### config.mk
export PLATFORM = asap7
export DESIGN_NAME = spi_shifter
export DESIGN_NICKNAME = d
export VERILOG_FILES = /design/src/rtl/spi_shifter_pkg.sv /design/src/rtl/spi_shifter.sv
export SDC_FILE = /design/constraint.sdc
export NUM_CORES = 1
export LEC_CHECK = 0
export BUFFER_PORTS_ARGS = -buffer_cell BUFx2_ASAP7_75t_R
export CORE_AREA = 0.8 0.8 7.7 7.9
export CORNER = TC
export DETAILED_ROUTE_END_ITERATION = 16
export DIE_AREA = 0 0 8.5 8.7
export GPL_TIMING_DRIVEN = 0
export MAX_ROUTING_LAYER = M5
export SKIP_CTS_REPAIR_TIMING = 1
export SLEW_MARGIN = 20
export SYNTH_ARGS = -nofsm -noshare
export SYNTH_HDL_FRONTEND = slang
export SYNTH_SLANG_ARGS = --single-unit
### constraint.sdc
# times in ps, capacitances in fF
create_clock -name clk_i -period 330 [get_ports clk_i]
set_clock_uncertainty 20 [all_clocks]
set_input_delay 16.5 -clock clk_i [delete_from_list [all_inputs] [get_ports clk_i]]
set_output_delay 16.5 -clock clk_i [all_outputs]
set_load 0.5 [all_outputs]
### src/rtl/spi_shifter_pkg.sv
// Shared SPI definitions: shifter state encoding, default word length and
// the baud-rate generator settings that pair with the shifter.
package spi_shifter_pkg;

    localparam int SPI_DATA_W_DEF = 8;

    // Legacy-compatible state constants for the shift engine
    localparam logic [0:0] ST_IDLE = 1'b0;
    localparam logic [0:0] ST_XFER = 1'b1;

    // Baud-rate generator settings; sclk_en/sample form the handshake
    localparam int BAUD_DIV_W   = 12;
    localparam int BAUD_DIV_MIN = 2;

    typedef enum logic [1:0] {
        SPI_MODE0 = 2'd0,
        SPI_MODE1 = 2'd1,
        SPI_MODE2 = 2'd2,
        SPI_MODE3 = 2'd3
    } spi_mode_e;

    typedef struct packed {
        logic [BAUD_DIV_W-1:0] div;
        spi_mode_e             mode;
    } baud_cfg_t;

    // Clamp a requested divider so SCLK never runs faster than clk/2.
    function automatic logic [BAUD_DIV_W-1:0] baud_div_clamp(
        input logic [BAUD_DIV_W-1:0] div
    );
        if (div < BAUD_DIV_W'(BAUD_DIV_MIN)) begin
            return BAUD_DIV_W'(BAUD_DIV_MIN);
        end
        return div;
    endfunction

endpackage

### src/rtl/spi_shifter.sv
// SPI master shift engine: serialises one DATA_W word on mosi while
// assembling the received word from miso, one bit per sample pulse.
module spi_shifter
    import spi_shifter_pkg::*;
#(
    parameter int DATA_W = SPI_DATA_W_DEF
) (
    input  logic              clk_i,
    input  logic              rst_n,
    input  logic              start,
    input  logic [DATA_W-1:0] tx_data,
    input  logic              lsbfe,
    input  logic              sample,
    input  logic              miso,
    output logic              sclk_en,
    output logic              mosi,
    output logic              ss_n,
    output logic              busy,
    output logic [DATA_W-1:0] rx_data,
    output logic              done
);

    localparam int CNT_W = $clog2(DATA_W + 1);
    localparam logic [CNT_W-1:0] CNT_LAST = CNT_W'(DATA_W - 1);

    logic [0:0]        state_q,   state_d;
    logic [DATA_W-1:0] shreg_q,   shreg_d;
    logic              lsbfe_q,   lsbfe_d;
    logic [CNT_W-1:0]  cnt_q,     cnt_d;
    logic              busy_q,    busy_d;
    logic              ss_n_q,    ss_n_d;
    logic              sclk_en_q, sclk_en_d;
    logic              done_q,    done_d;
    logic [DATA_W-1:0] rx_q,      rx_d;
    logic [DATA_W-1:0] shifted;

    // Shift toward the output end; miso fills the bit that was vacated.
    always_comb begin
        if (lsbfe_q) begin
            shifted = {miso, shreg_q[DATA_W-1:1]};
        end else begin
            shifted = {shreg_q[DATA_W-2:0], miso};
        end
    end

    always_comb begin
        state_d   = state_q;
        shreg_d   = shreg_q;
        lsbfe_d   = lsbfe_q;
        cnt_d     = cnt_q;
        busy_d    = busy_q;
        ss_n_d    = ss_n_q;
        sclk_en_d = sclk_en_q;
        rx_d      = rx_q;
        done_d    = 1'b0;

        if (state_q == ST_IDLE) begin
            if (start) begin
                state_d   = ST_XFER;
                shreg_d   = tx_data;
                lsbfe_d   = lsbfe;
                cnt_d     = '0;
                busy_d    = 1'b1;
                ss_n_d    = 1'b0;
                sclk_en_d = 1'b1;
            end
        end else if (sample) begin
            shreg_d = shifted;
            cnt_d   = cnt_q + CNT_W'(1);
            // Final bit: publish the word and release the bus on this edge
            if (cnt_q == CNT_LAST) begin
                state_d   = ST_IDLE;
                rx_d      = shifted;
                done_d    = 1'b1;
                busy_d    = 1'b0;
                ss_n_d    = 1'b1;
                sclk_en_d = 1'b0;
            end
        end
    end

    always_ff @(posedge clk_i) begin
        if (!rst_n) begin
            state_q   <= ST_IDLE;
            shreg_q   <= '0;
            lsbfe_q   <= 1'b0;
            cnt_q     <= '0;
            busy_q    <= 1'b0;
            ss_n_q    <= 1'b1;
            sclk_en_q <= 1'b0;
            done_q    <= 1'b0;
            rx_q      <= '0;
        end else begin
            state_q   <= state_d;
            shreg_q   <= shreg_d;
            lsbfe_q   <= lsbfe_d;
            cnt_q     <= cnt_d;
            busy_q    <= busy_d;
            ss_n_q    <= ss_n_d;
            sclk_en_q <= sclk_en_d;
            done_q    <= done_d;
            rx_q      <= rx_d;
        end
    end

    assign mosi    = lsbfe_q ? shreg_q[0] : shreg_q[DATA_W-1];
    assign sclk_en = sclk_en_q;
    assign ss_n    = ss_n_q;
    assign busy    = busy_q;
    assign rx_data = rx_q;
    assign done    = done_q;

endmodule
* Word level (Yosys, flattened, before mapping)
Cells that the tools add are included.
** Word-level totals
- Register bits :: 25
- Input bits :: 14
- Output and inout port bits :: 13
- Word-level logic and storage cells :: 40
** Cells by class
- Add/subtract/negate cells :: 1
- Eq/ne operators :: 3
- Multiplexer cells :: 21
- Bitwise logic cells :: 1
- Reduce and logical (&&, ||, !) cells :: 6
** Operator list (count)
- 8-bit 2-to-1 mux :: 4
- 1-bit 2-to-1 mux :: 14
- 4-bit 2-to-1 mux :: 3
- 3-bit AND reduction :: 3
- 4-bit by 1-bit adder with 4-bit output, second input constant :: 1
- 4-bit by 3-bit equality test with 1-bit output, second input constant :: 1
- 2-bit AND reduction :: 2
- 2-bit by 1-bit != test with 1-bit output, second input constant :: 1
- 2-bit != test, second input constant :: 1
- 2-bit nonzero test :: 1
- 1-bit NOT :: 1

* Longest topological paths before layout
Gate-level depths: netlist of run 1.
- Word-level depth :: 4
- Mapped depth :: 6
- Depth with buffers taken out :: 4

* Worst setup path after synthesis of run 1
Ideal clock, no wire load.
- Path kind :: register to register
- Start :: register cnt_q[0]
- End :: register rx_q[7], in the netlist rx_data[7]
- Setup time :: 6.8 ps
- Data arrival time :: 216.6 ps
- Required time :: 303.2 ps
- Slack :: 86.6 ps
- Stages on the path, launching flop included :: 6
- Buffers on the path :: 1
- Period minus slack after synthesis :: 243.4 ps
- Cells stage by stage :: DFFHQNx1 OR3x1 OR4x1 BUFx6f OR3x1 OA211x2
** Between the ends
- Word-level cells in the longest chain between the ends :: 2
** RTL lines
- from (decl) :: RTL line spi_shifter.sv:29 : logic [CNT_W-1:0] cnt_q, cnt_d;
- from (signal assigned) :: RTL line spi_shifter.sv:97 : cnt_q <= cnt_d;
- 4-bit by 3-bit equality test with 1-bit output :: RTL line spi_shifter.sv:71 : if (cnt_q == CNT_LAST) begin
- 3-bit AND reduction (no source line)
- to (signal assigned) :: RTL line spi_shifter.sv:102 : rx_q <= rx_d;
- to (decl) :: RTL line spi_shifter.sv:34 : logic [DATA_W-1:0] rx_q, rx_d;
Every way passes these cells.
A chain may end at the register's enable or synchronous reset.

* Final worst setup path of run 1
- Start :: register lsbfe_q
- End :: output mosi
** Between the ends
- Word-level cells in the longest chain between the ends :: 1
** RTL lines
- from (decl) :: RTL line spi_shifter.sv:28 : logic lsbfe_q, lsbfe_d;
- from (signal assigned) :: RTL line spi_shifter.sv:96 : lsbfe_q <= lsbfe_d;
- 1-bit 2-to-1 mux :: RTL line spi_shifter.sv:106 : assign mosi = lsbfe_q ? shreg_q[0] : shreg_q[DATA_W-1];
- to (decl) :: RTL line spi_shifter.sv:16 : output logic mosi,
Every way passes these cells.

==> results of run 1 <==
==> cell families after synthesis <==
logic type,count (synthesis)
simple gates,39
compound gates,50
xor+xnor,1
flops,25
buf+inv,35
==> worst reg2reg max path: stages, from the launching register on <==
cell and delay, ps:
DFFHQNx1 74, BUFx2 41, OR4x1 48, XOR2x2 36, AND3x1 24, BUFx2 19
==> metrics by stage <==
stage	cells	total power, mW	instance area, um2	setup WS (ps)
2_1_floorplan	150	0.130	18.2	86.6
3_3_place_gp	227	0.138	21.5	74.6
3_5_place_dp	227	0.138	21.5	72.3
4_1_cts	231	0.204	22.2	51.8
5_1_grt	242	0.211	23.0	41.3
6_report	242	0.205	23.0	53.3
==> per-layer routing <==
layer  share of wire [%]  wire, um  vias up
M7                     0         0        -
M1                     -         -      573
M2                    42       157      732
M5                   1.9         7        0
M6                     0         0        0
M3                    49       182       68
M4                   7.0        26       15
==> synth_stat cells <==
| cell | count | area (um2) |
|---|---|---|
| OR2x2 | 9 | 0.787 |
| DFFHQNx1 | 25 | 7.29 |
| AND3x1 | 2 | 0.175 |
| OA21x2 | 20 | 2.04 |
| NOR2x1 | 3 | 0.262 |
| AO22x1 | 1 | 0.131 |
| AOI21x1 | 1 | 0.117 |
| XOR2x2 | 1 | 0.160 |
| BUFx6f | 1 | 0.146 |
| AO21x1 | 10 | 0.875 |
| INVx1 | 23 | 1.01 |
| AND2x2 | 13 | 1.14 |
| BUFx2 | 8 | 0.583 |
| AND4x1 | 1 | 0.102 |
| BUFx3 | 1 | 0.0875 |
| INVx2 | 2 | 0.117 |
| OR4x1 | 2 | 0.204 |
| OR3x1 | 2 | 0.175 |
| OA211x2 | 17 | 1.98 |
| NAND2x1 | 7 | 0.612 |
| OA31x2 | 1 | 0.219 |
==> flip-flops by register name, indices dropped and copies added (netlist names) <==
signal	count
state_q	1
sclk_en	1
done	1
ss_n	1
cnt_q	4
rx_data	8
lsbfe_q	1
shreg_q	8
==> final cells by class <==
class                           count  area (um2)  area share [%]
Multi-Input combinational cell     90        8.98            39.0
Sequential cell                    25        7.29            31.7
Timing Repair Buffer               36        2.62            11.4
Tap cell                           52        1.52            6.59
Inverter                           25        1.12            4.88
Buffer                             10       0.816            3.55
Clock buffer                        4       0.656            2.85
==> path summary, 6_finish.rpt <==
path | from | end | slack, ps | depth (start not counted)
setup / recovery | lsbfe_q | mosi | 53 | 5
hold / removal | tx_data[7] | shreg_q[7] | 3 | 4
setup reg to reg | state_q | cnt_q[2] | 63 | 5
hold reg to reg | ss_n | ss_n | 52 | 2
==> where the power goes <==
group          switching (mW)  internal (mW)
clock                  0.0301         0.0394
combinational          0.0178         0.0219
sequential            0.00271         0.0935
total                  0.0505          0.155
==> impl_metrics.tcl, run 1 <==
set metrics [dict create \
    status "complete, no violations" \
    cp.required_ps 294 \
    drc 0 \
    synth.distinct_cells 21 \
    synth_fp_nets 164 \
    cp.arrival_ps 240 \
    min_path_type "in2reg" \
    start_util_pct 37.8 \
    critPathSlowestCell "DFFHQNx1" \
    die_h_um 8.70 \
    worst_pin_slew_ps 47.5 \
    post-route-min-period_ps 277 \
    vias_per_cell 5.74 \
    drv_cap 0 \
    synth_xor_area_share_pct 0.881 \
    rsz0062_at_grt "no" \
    grt_util_m2_pct 14.7 \
    cts_buffer_depth 2 \
    vias 1388 \
    path_clk_slew_ps 47 \
    setup_tns_ps 0 \
    fmax_mhz 3610 \
    period_share_pct 83.9 \
    cpPeakStageDelay_ps 56 \
    fillers 265 \
    yosysSeqAreaShare_pct 40.0 \
    cts-root-buf "BUFx2" \
    use_m4_pct 1.75 \
    path_class "reg2out" \
    drv_slew 0 \
    synth_area_um2 18.2 \
    dp.final_hpwl_um 276 \
    clk_latency_ps 52 \
    area_delta_synth_final_pct 26.3 \
    grt-ovfl-total 0 \
    grt_pass1_vias 1332 \
    core_um2 48.1 \
    crit_chain "BUFx2 -> BUFx2 -> NAND2x1 -> OA21x2 -> BUFx2" \
    crit_family "buffers and inverters" \
    ys.warnings.count 1 \
    clock_sink_count 25 \
    use_m3_pct 12.8 \
    syn_inst 150 \
    die_width_um 8.50 \
    worst-path-buf-inv 3 \
    syn_area_per_cell_um2 0.121 \
    grt_max_degree 16 \
    worstPathMaxFanout 10 \
    grt_pass1_wl_um 581 \
    powerDensity_nw_per_um2 8930 \
    first_pass_iters 2 \
    ir_drop_uv 3120 \
    numCtsBuffers 3 \
    routedWlPerCell_um 1.54 \
    drt_iter0_drc 10 \
    whs_ps 2.57 \
    final_cell_mix "BUFx2 (47), DFFHQNx1 (25), INVx1 (23)" \
    port_buffers 25 \
    htreeDepth 1 \
    io_pins 27 \
    dieArea_um2 74.0 \
    cp-end-kind "output pin" \
    grt_util_all_layers_pct 8.33 \
    gp_congestion 0.564 \
    critPathLaunchType "flip-flop" \
    hold_viol_final 0 \
    synth_compound_area_share_pct 29.5 \
    diodes 0 \
    nNetsFinal 205 \
    drtAntennaViolNets 0 \
    cts_tree "built" \
    drive_gt1_share_pct 59.5 \
    wl_um 373 \
    synth_comb_area_leader "compound AO/OA/AOI/OAI gates" \
    worst_path_most_repeated_cell "BUFx2" \
    row_count 26 \
    finalSetupViolations 0 \
    final_common_cell "BUFx2" \
    grt_busiest_layer "M2" \
    slew_headroom_pct 85.1 \
    synth-seq-cells 25 \
    finish.utilization_pct 47.8 \
    synth-simple-area-share_pct 19.0 \
    synth-adder-area-share_pct 0 \
    p_leak_nw 21.6 \
]
No activity file was read; power rests on OpenSTA's default activity.
==> run 2: changes to the inputs <==
==> constraint.sdc (replaced) <==
# times in ps, capacitances in fF
create_clock -name clk_i -period 282 [get_ports clk_i]
set_clock_uncertainty 20 [all_clocks]
set_input_delay 14.1 -clock clk_i [delete_from_list [all_inputs] [get_ports clk_i]]
set_output_delay 14.1 -clock clk_i [all_outputs]
set_load 0.5 [all_outputs]
==> run 2 against run 1 <==
Final area grew 0.32%. Critical path depth is the same. Die area is the same. Global-route usage is the same. Clock power rose by 17%. Non-clock buffer count is 1 higher. Worst hold slack got worse by 0.13 ps. Sequential power rose by 17%. Power is 17% higher.
==> impl_metrics.tcl, run 2 (synthesis gave the netlist of run 1 again) <==
set metrics [dict create \
    critPathSlowestCell "DFFHQNx1" \
    vias 1408 \
    rsz0062_at_grt "no" \
    cp-end-kind "flip-flop" \
    whs_path_depth 4 \
    finalSetupViolations 0 \
    period_share_pct 94.9 \
    setup_ws_ps 14.4 \
    die_h_um 8.70 \
    drv_slew 0 \
    hold_viol_final 0 \
    path_class "reg2reg" \
    die_width_um 8.50 \
    multiInputGateArea_um2 8.98 \
    cpPeakStageDelay_ps 74 \
    p_leak_nw 21.7 \
    area_delta_synth_final_pct 26.7 \
    clock_sink_count 25 \
    crit_chain "BUFx2 -> OR4x1 -> XOR2x2 -> AND3x1 -> BUFx2" \
    final_common_cell "BUFx2" \
    setup_tns_ps 0 \
    ff2ff_setup_slack_ps 14 \
    drive_gt1_share_pct 59.7 \
    worstPathMaxFanout 10 \
    crit_family "flip-flops" \
    worst_path_most_repeated_cell "BUFx2" \
    cp.depth 5 \
    row_count 26 \
    stdcell_area_um2 23.1 \
    nNetsFinal 206 \
    cp.required_ps 309 \
    post-route-min-period_ps 268 \
    cts-root-buf "BUFx2" \
    seq_area_um2 7.29 \
    path_clk_slew_ps 48 \
    dpl-instance-area_um2 21.5 \
    first_pass_iters 2 \
    ir_drop_uv 3640 \
    drtAntennaViolNets 0 \
    powerDensity_nw_per_um2 10400 \
    slew_headroom_pct 77.8 \
    dp_slack_ps 24.3 \
    min_path_type "in2reg" \
    port_buffers 25 \
    start_util_pct 37.8 \
    dp.final_hpwl_um 276 \
    grt-ovfl-total 0 \
    fmax_mhz 3740 \
    cts_buffer_depth 2 \
    r2r_cells 5 \
    worst_pin_slew_ps 70.9 \
    dieArea_um2 74.0 \
    diodes 0 \
    drt_iter0_drc 14 \
    fillers 263 \
    drc 0 \
    finish.utilization_pct 47.9 \
    wl_um 369 \
    routedWlPerCell_um 1.52 \
    drv_cap 0 \
    cts_tree "built" \
    final_cell_mix "BUFx2 (48), DFFHQNx1 (25), INVx1 (23)" \
    grt_util_all_layers_pct 8.33 \
    io_pins 27 \
    cp.arrival_ps 295 \
    grt_pass1_wl_um 581 \
    worst-path-buf-inv 2 \
    whs_ps 2.44 \
    clk_latency_ps 52 \
    htreeDepth 1 \
    status "complete, no violations" \
    numCtsBuffers 3 \
    grt_max_degree 16 \
    gp_congestion 0.564 \
    core_um2 48.1 \
    vias_per_cell 5.79 \
    grt_pass1_vias 1332 \
    critPathLaunchType "flip-flop" \
]
## run 2: changes by cell type in the layout (fill, tap and decap cells not counted), sizes merged
| cell | delta |
|---|---|
| BUF | +1 |
## run 2: area by class of cell
class	count	area share (%)
Multi-Input combinational cell	90	38.9
Clock buffer	4	2.84
Tap cell	52	6.57
Timing Repair Buffer	38	12.0
Buffer	9	3.22
Sequential cell	25	31.6
Inverter	25	4.86
## run 2: final timing paths
| kind | start | end |
|---|---|---|
| max | state_q | cnt_q[2] |
| min | miso | shreg_q[7] |
| max reg2reg | state_q | cnt_q[2] |
| min reg2reg | ss_n | ss_n |
## run 2: through the flow
stage | power (mW) | std cells
after detailed placement | 0.161 | 227
after floorplan | 0.152 | 150
after CTS | 0.239 | 231
final | 0.240 | 243
after global placement | 0.161 | 227
after global routing | 0.248 | 243
## run 2: report_power, final
part	leakage [nW]	switching [mW]	internal [mW]
combinational	15.2	0.0207	0.0257
sequential	5.55	0.00317	0.109
clock	0.921	0.0352	0.0461
## run 2: worst reg2reg max path: stages, from the launching register on
cell,delay [ps]
DFFHQNx1,74
BUFx2,41
OR4x1,48
XOR2x2,36
AND3x1,24
BUFx2,19
## run 2: layer usage
layer / GRT usage [%] / share of wire, % / vias to the layer above / routed length [um]
M3: 12.8 / 49 / 64 / 180
M7: - / 0 / - / 0
M4: 1.75 / 6.5 / 15 / 24
M1: - / - / 575 / -
M6: - / 0 / 0 / 0
M2: 14.7 / 42 / 754 / 156
M5: 1.91 / 1.9 / 0 / 7
==> run 3: changes to the inputs <==
--- a/config.mk
+++ b/config.mk
@@ -12,6 +12,8 @@
 export DIE_AREA = 0 0 8.5 8.7
 export GPL_TIMING_DRIVEN = 0
 export MAX_ROUTING_LAYER = M5
+export RECOVER_POWER = 100
+export REMOVE_ABC_BUFFERS = 1
 export SKIP_CTS_REPAIR_TIMING = 1
 export SLEW_MARGIN = 20
 export SYNTH_ARGS = -nofsm -noshare
==> run 3 against run 2 <==
Via count shrank 4.8%. Flip-flop and latch count is the same. Final area shrank 5.2%. Global-route usage shrank 0.92 points. Combinational power shrank 14%. Routed wire length shrank 10%. Sequential power is essentially flat. Clock power shrank 43%. Worst setup slack lost 7.4 ps.
==> impl_metrics.tcl, run 3 (synthesis gave the netlist of run 1 again) <==
set metrics [dict create \
    final_cell_mix "BUFx2 (40), DFFHQNx1 (23), INVx1 (22)" \
    area_delta_synth_final_pct 20.2 \
    combPwrFrac_pct 19.8 \
    slew_headroom_pct 73.2 \
    hold_viol_final 0 \
    grt_pass1_wl_um 531 \
    gp_congestion 0.544 \
    status "complete, no violations" \
    drive_gt1_share_pct 59.4 \
    numCtsBuffers 3 \
    cp.arrival_ps 308 \
    ir_drop_uv 2420 \
    whs_ps 3.45 \
    grt_max_degree 26 \
    clk_latency_ps 50 \
    setup_ws_ps 7.00 \
    dp.final_hpwl_um 233 \
    grt_util_all_layers_pct 7.41 \
    htreeDepth 1 \
    powerDensity_nw_per_um2 9210 \
    vias_per_cell 5.78 \
    drc 0 \
    post-route-min-period_ps 275 \
    worstPathMaxFanout 14 \
    cts_tree "built" \
    row_count 26 \
    cts_buffer_depth 2 \
    first_pass_iters 2 \
    clock_sink_count 25 \
    dp_slack_ps -33.5 \
    grt_pass1_vias 1243 \
    wl_m3_um 149 \
    die_width_um 8.50 \
    cts-root-buf "BUFx2" \
    drtAntennaViolNets 0 \
    period_share_pct 97.5 \
    wl_um 332 \
    min_path_type "in2reg" \
    path_clk_slew_ps 43 \
    cp.required_ps 315 \
    setup_tns_ps 0 \
    wl_m4_um 26 \
    multiInputGateArea_um2 9.00 \
    routedWlPerCell_um 1.43 \
    intPower_mw 0.147 \
    wl_m2_um 149 \
    port_buffers 26 \
    rsz0062_at_grt "no" \
    drv_slew 0 \
    power.total_mw 0.202 \
    seq_area_um2 7.32 \
    core_um2 48.1 \
    swShare_pct 26.8 \
    finish.utilization_pct 45.5 \
    fillers 268 \
    p_sw_mw 0.0540 \
    die_h_um 8.70 \
    diodes 0 \
    drt_iter0_drc 17 \
    grt-ovfl-total 0 \
    worst_pin_slew_ps 85.8 \
    io_pins 27 \
    drv_cap 0 \
    nNetsFinal 195 \
    path_class "reg2reg" \
    clkPwrFrac_pct 22.9 \
    dieArea_um2 74.0 \
    cp-end-kind "flip-flop" \
    critPathLaunchType "flip-flop" \
    vias 1340 \
    fmax_mhz 3640 \
    p_leak_nw 20.1 \
    final_common_cell "BUFx2" \
    pwr-share-seq_pct 57.3 \
    finalSetupViolations 0 \
    start_util_pct 37.8 \
]
## run 3: power groups by stage
stage               Combinational [mW]  Sequential, mW  Clock [mW]
floorplan                       0.0288           0.119           0
global placement                0.0379           0.120           0
detailed placement              0.0380           0.120           0
CTS                             0.0382           0.115      0.0469
global route                    0.0425           0.116      0.0498
finish                          0.0400           0.115      0.0461
## run 3: worst max-delay path: stages (launching register included)
cell      delay [ps]
DFFHQNx2          95
AND2x2            41
AO21x1            44
OA211x2           52
OA21x2            24
## run 3: path summary, 6_finish.rpt
| kind | startpoint | cells after the start | slack (ps) | endpoint |
|---|---|---|---|---|
| max reg2reg | state_q | 4 | 7 | shreg_q[3] |
| min | miso | 4 | 3 | shreg_q[7] |
| max | state_q | 4 | 7 | shreg_q[3] |
| min reg2reg | ss_n | 2 | 54 | ss_n |
## run 3: per-layer routing
metal | share of wire, % | global-route usage, %
M7 | 0 | -
M6 | 0 | -
M5 | 2.1 | 1.79
M4 | 7.8 | 1.58
M3 | 45 | 10.2
M2 | 45 | 14.3
## run 3: cell type report
class	count	area share (%)
multi-input combinational	90	41.1
sequential	25	33.4
timing repair buffer	36	12.0
tap	52	6.93
inverter	25	5.20
clock buffer	4	1.33
## run 3: per-stage QoR
step	instances	area [um2]
5_1_grt	232	21.9
3_3_place_gp	218	20.8
2_1_floorplan	140	17.4
6_report	232	21.9
4_1_cts	222	21.1
3_5_place_dp	218	20.8
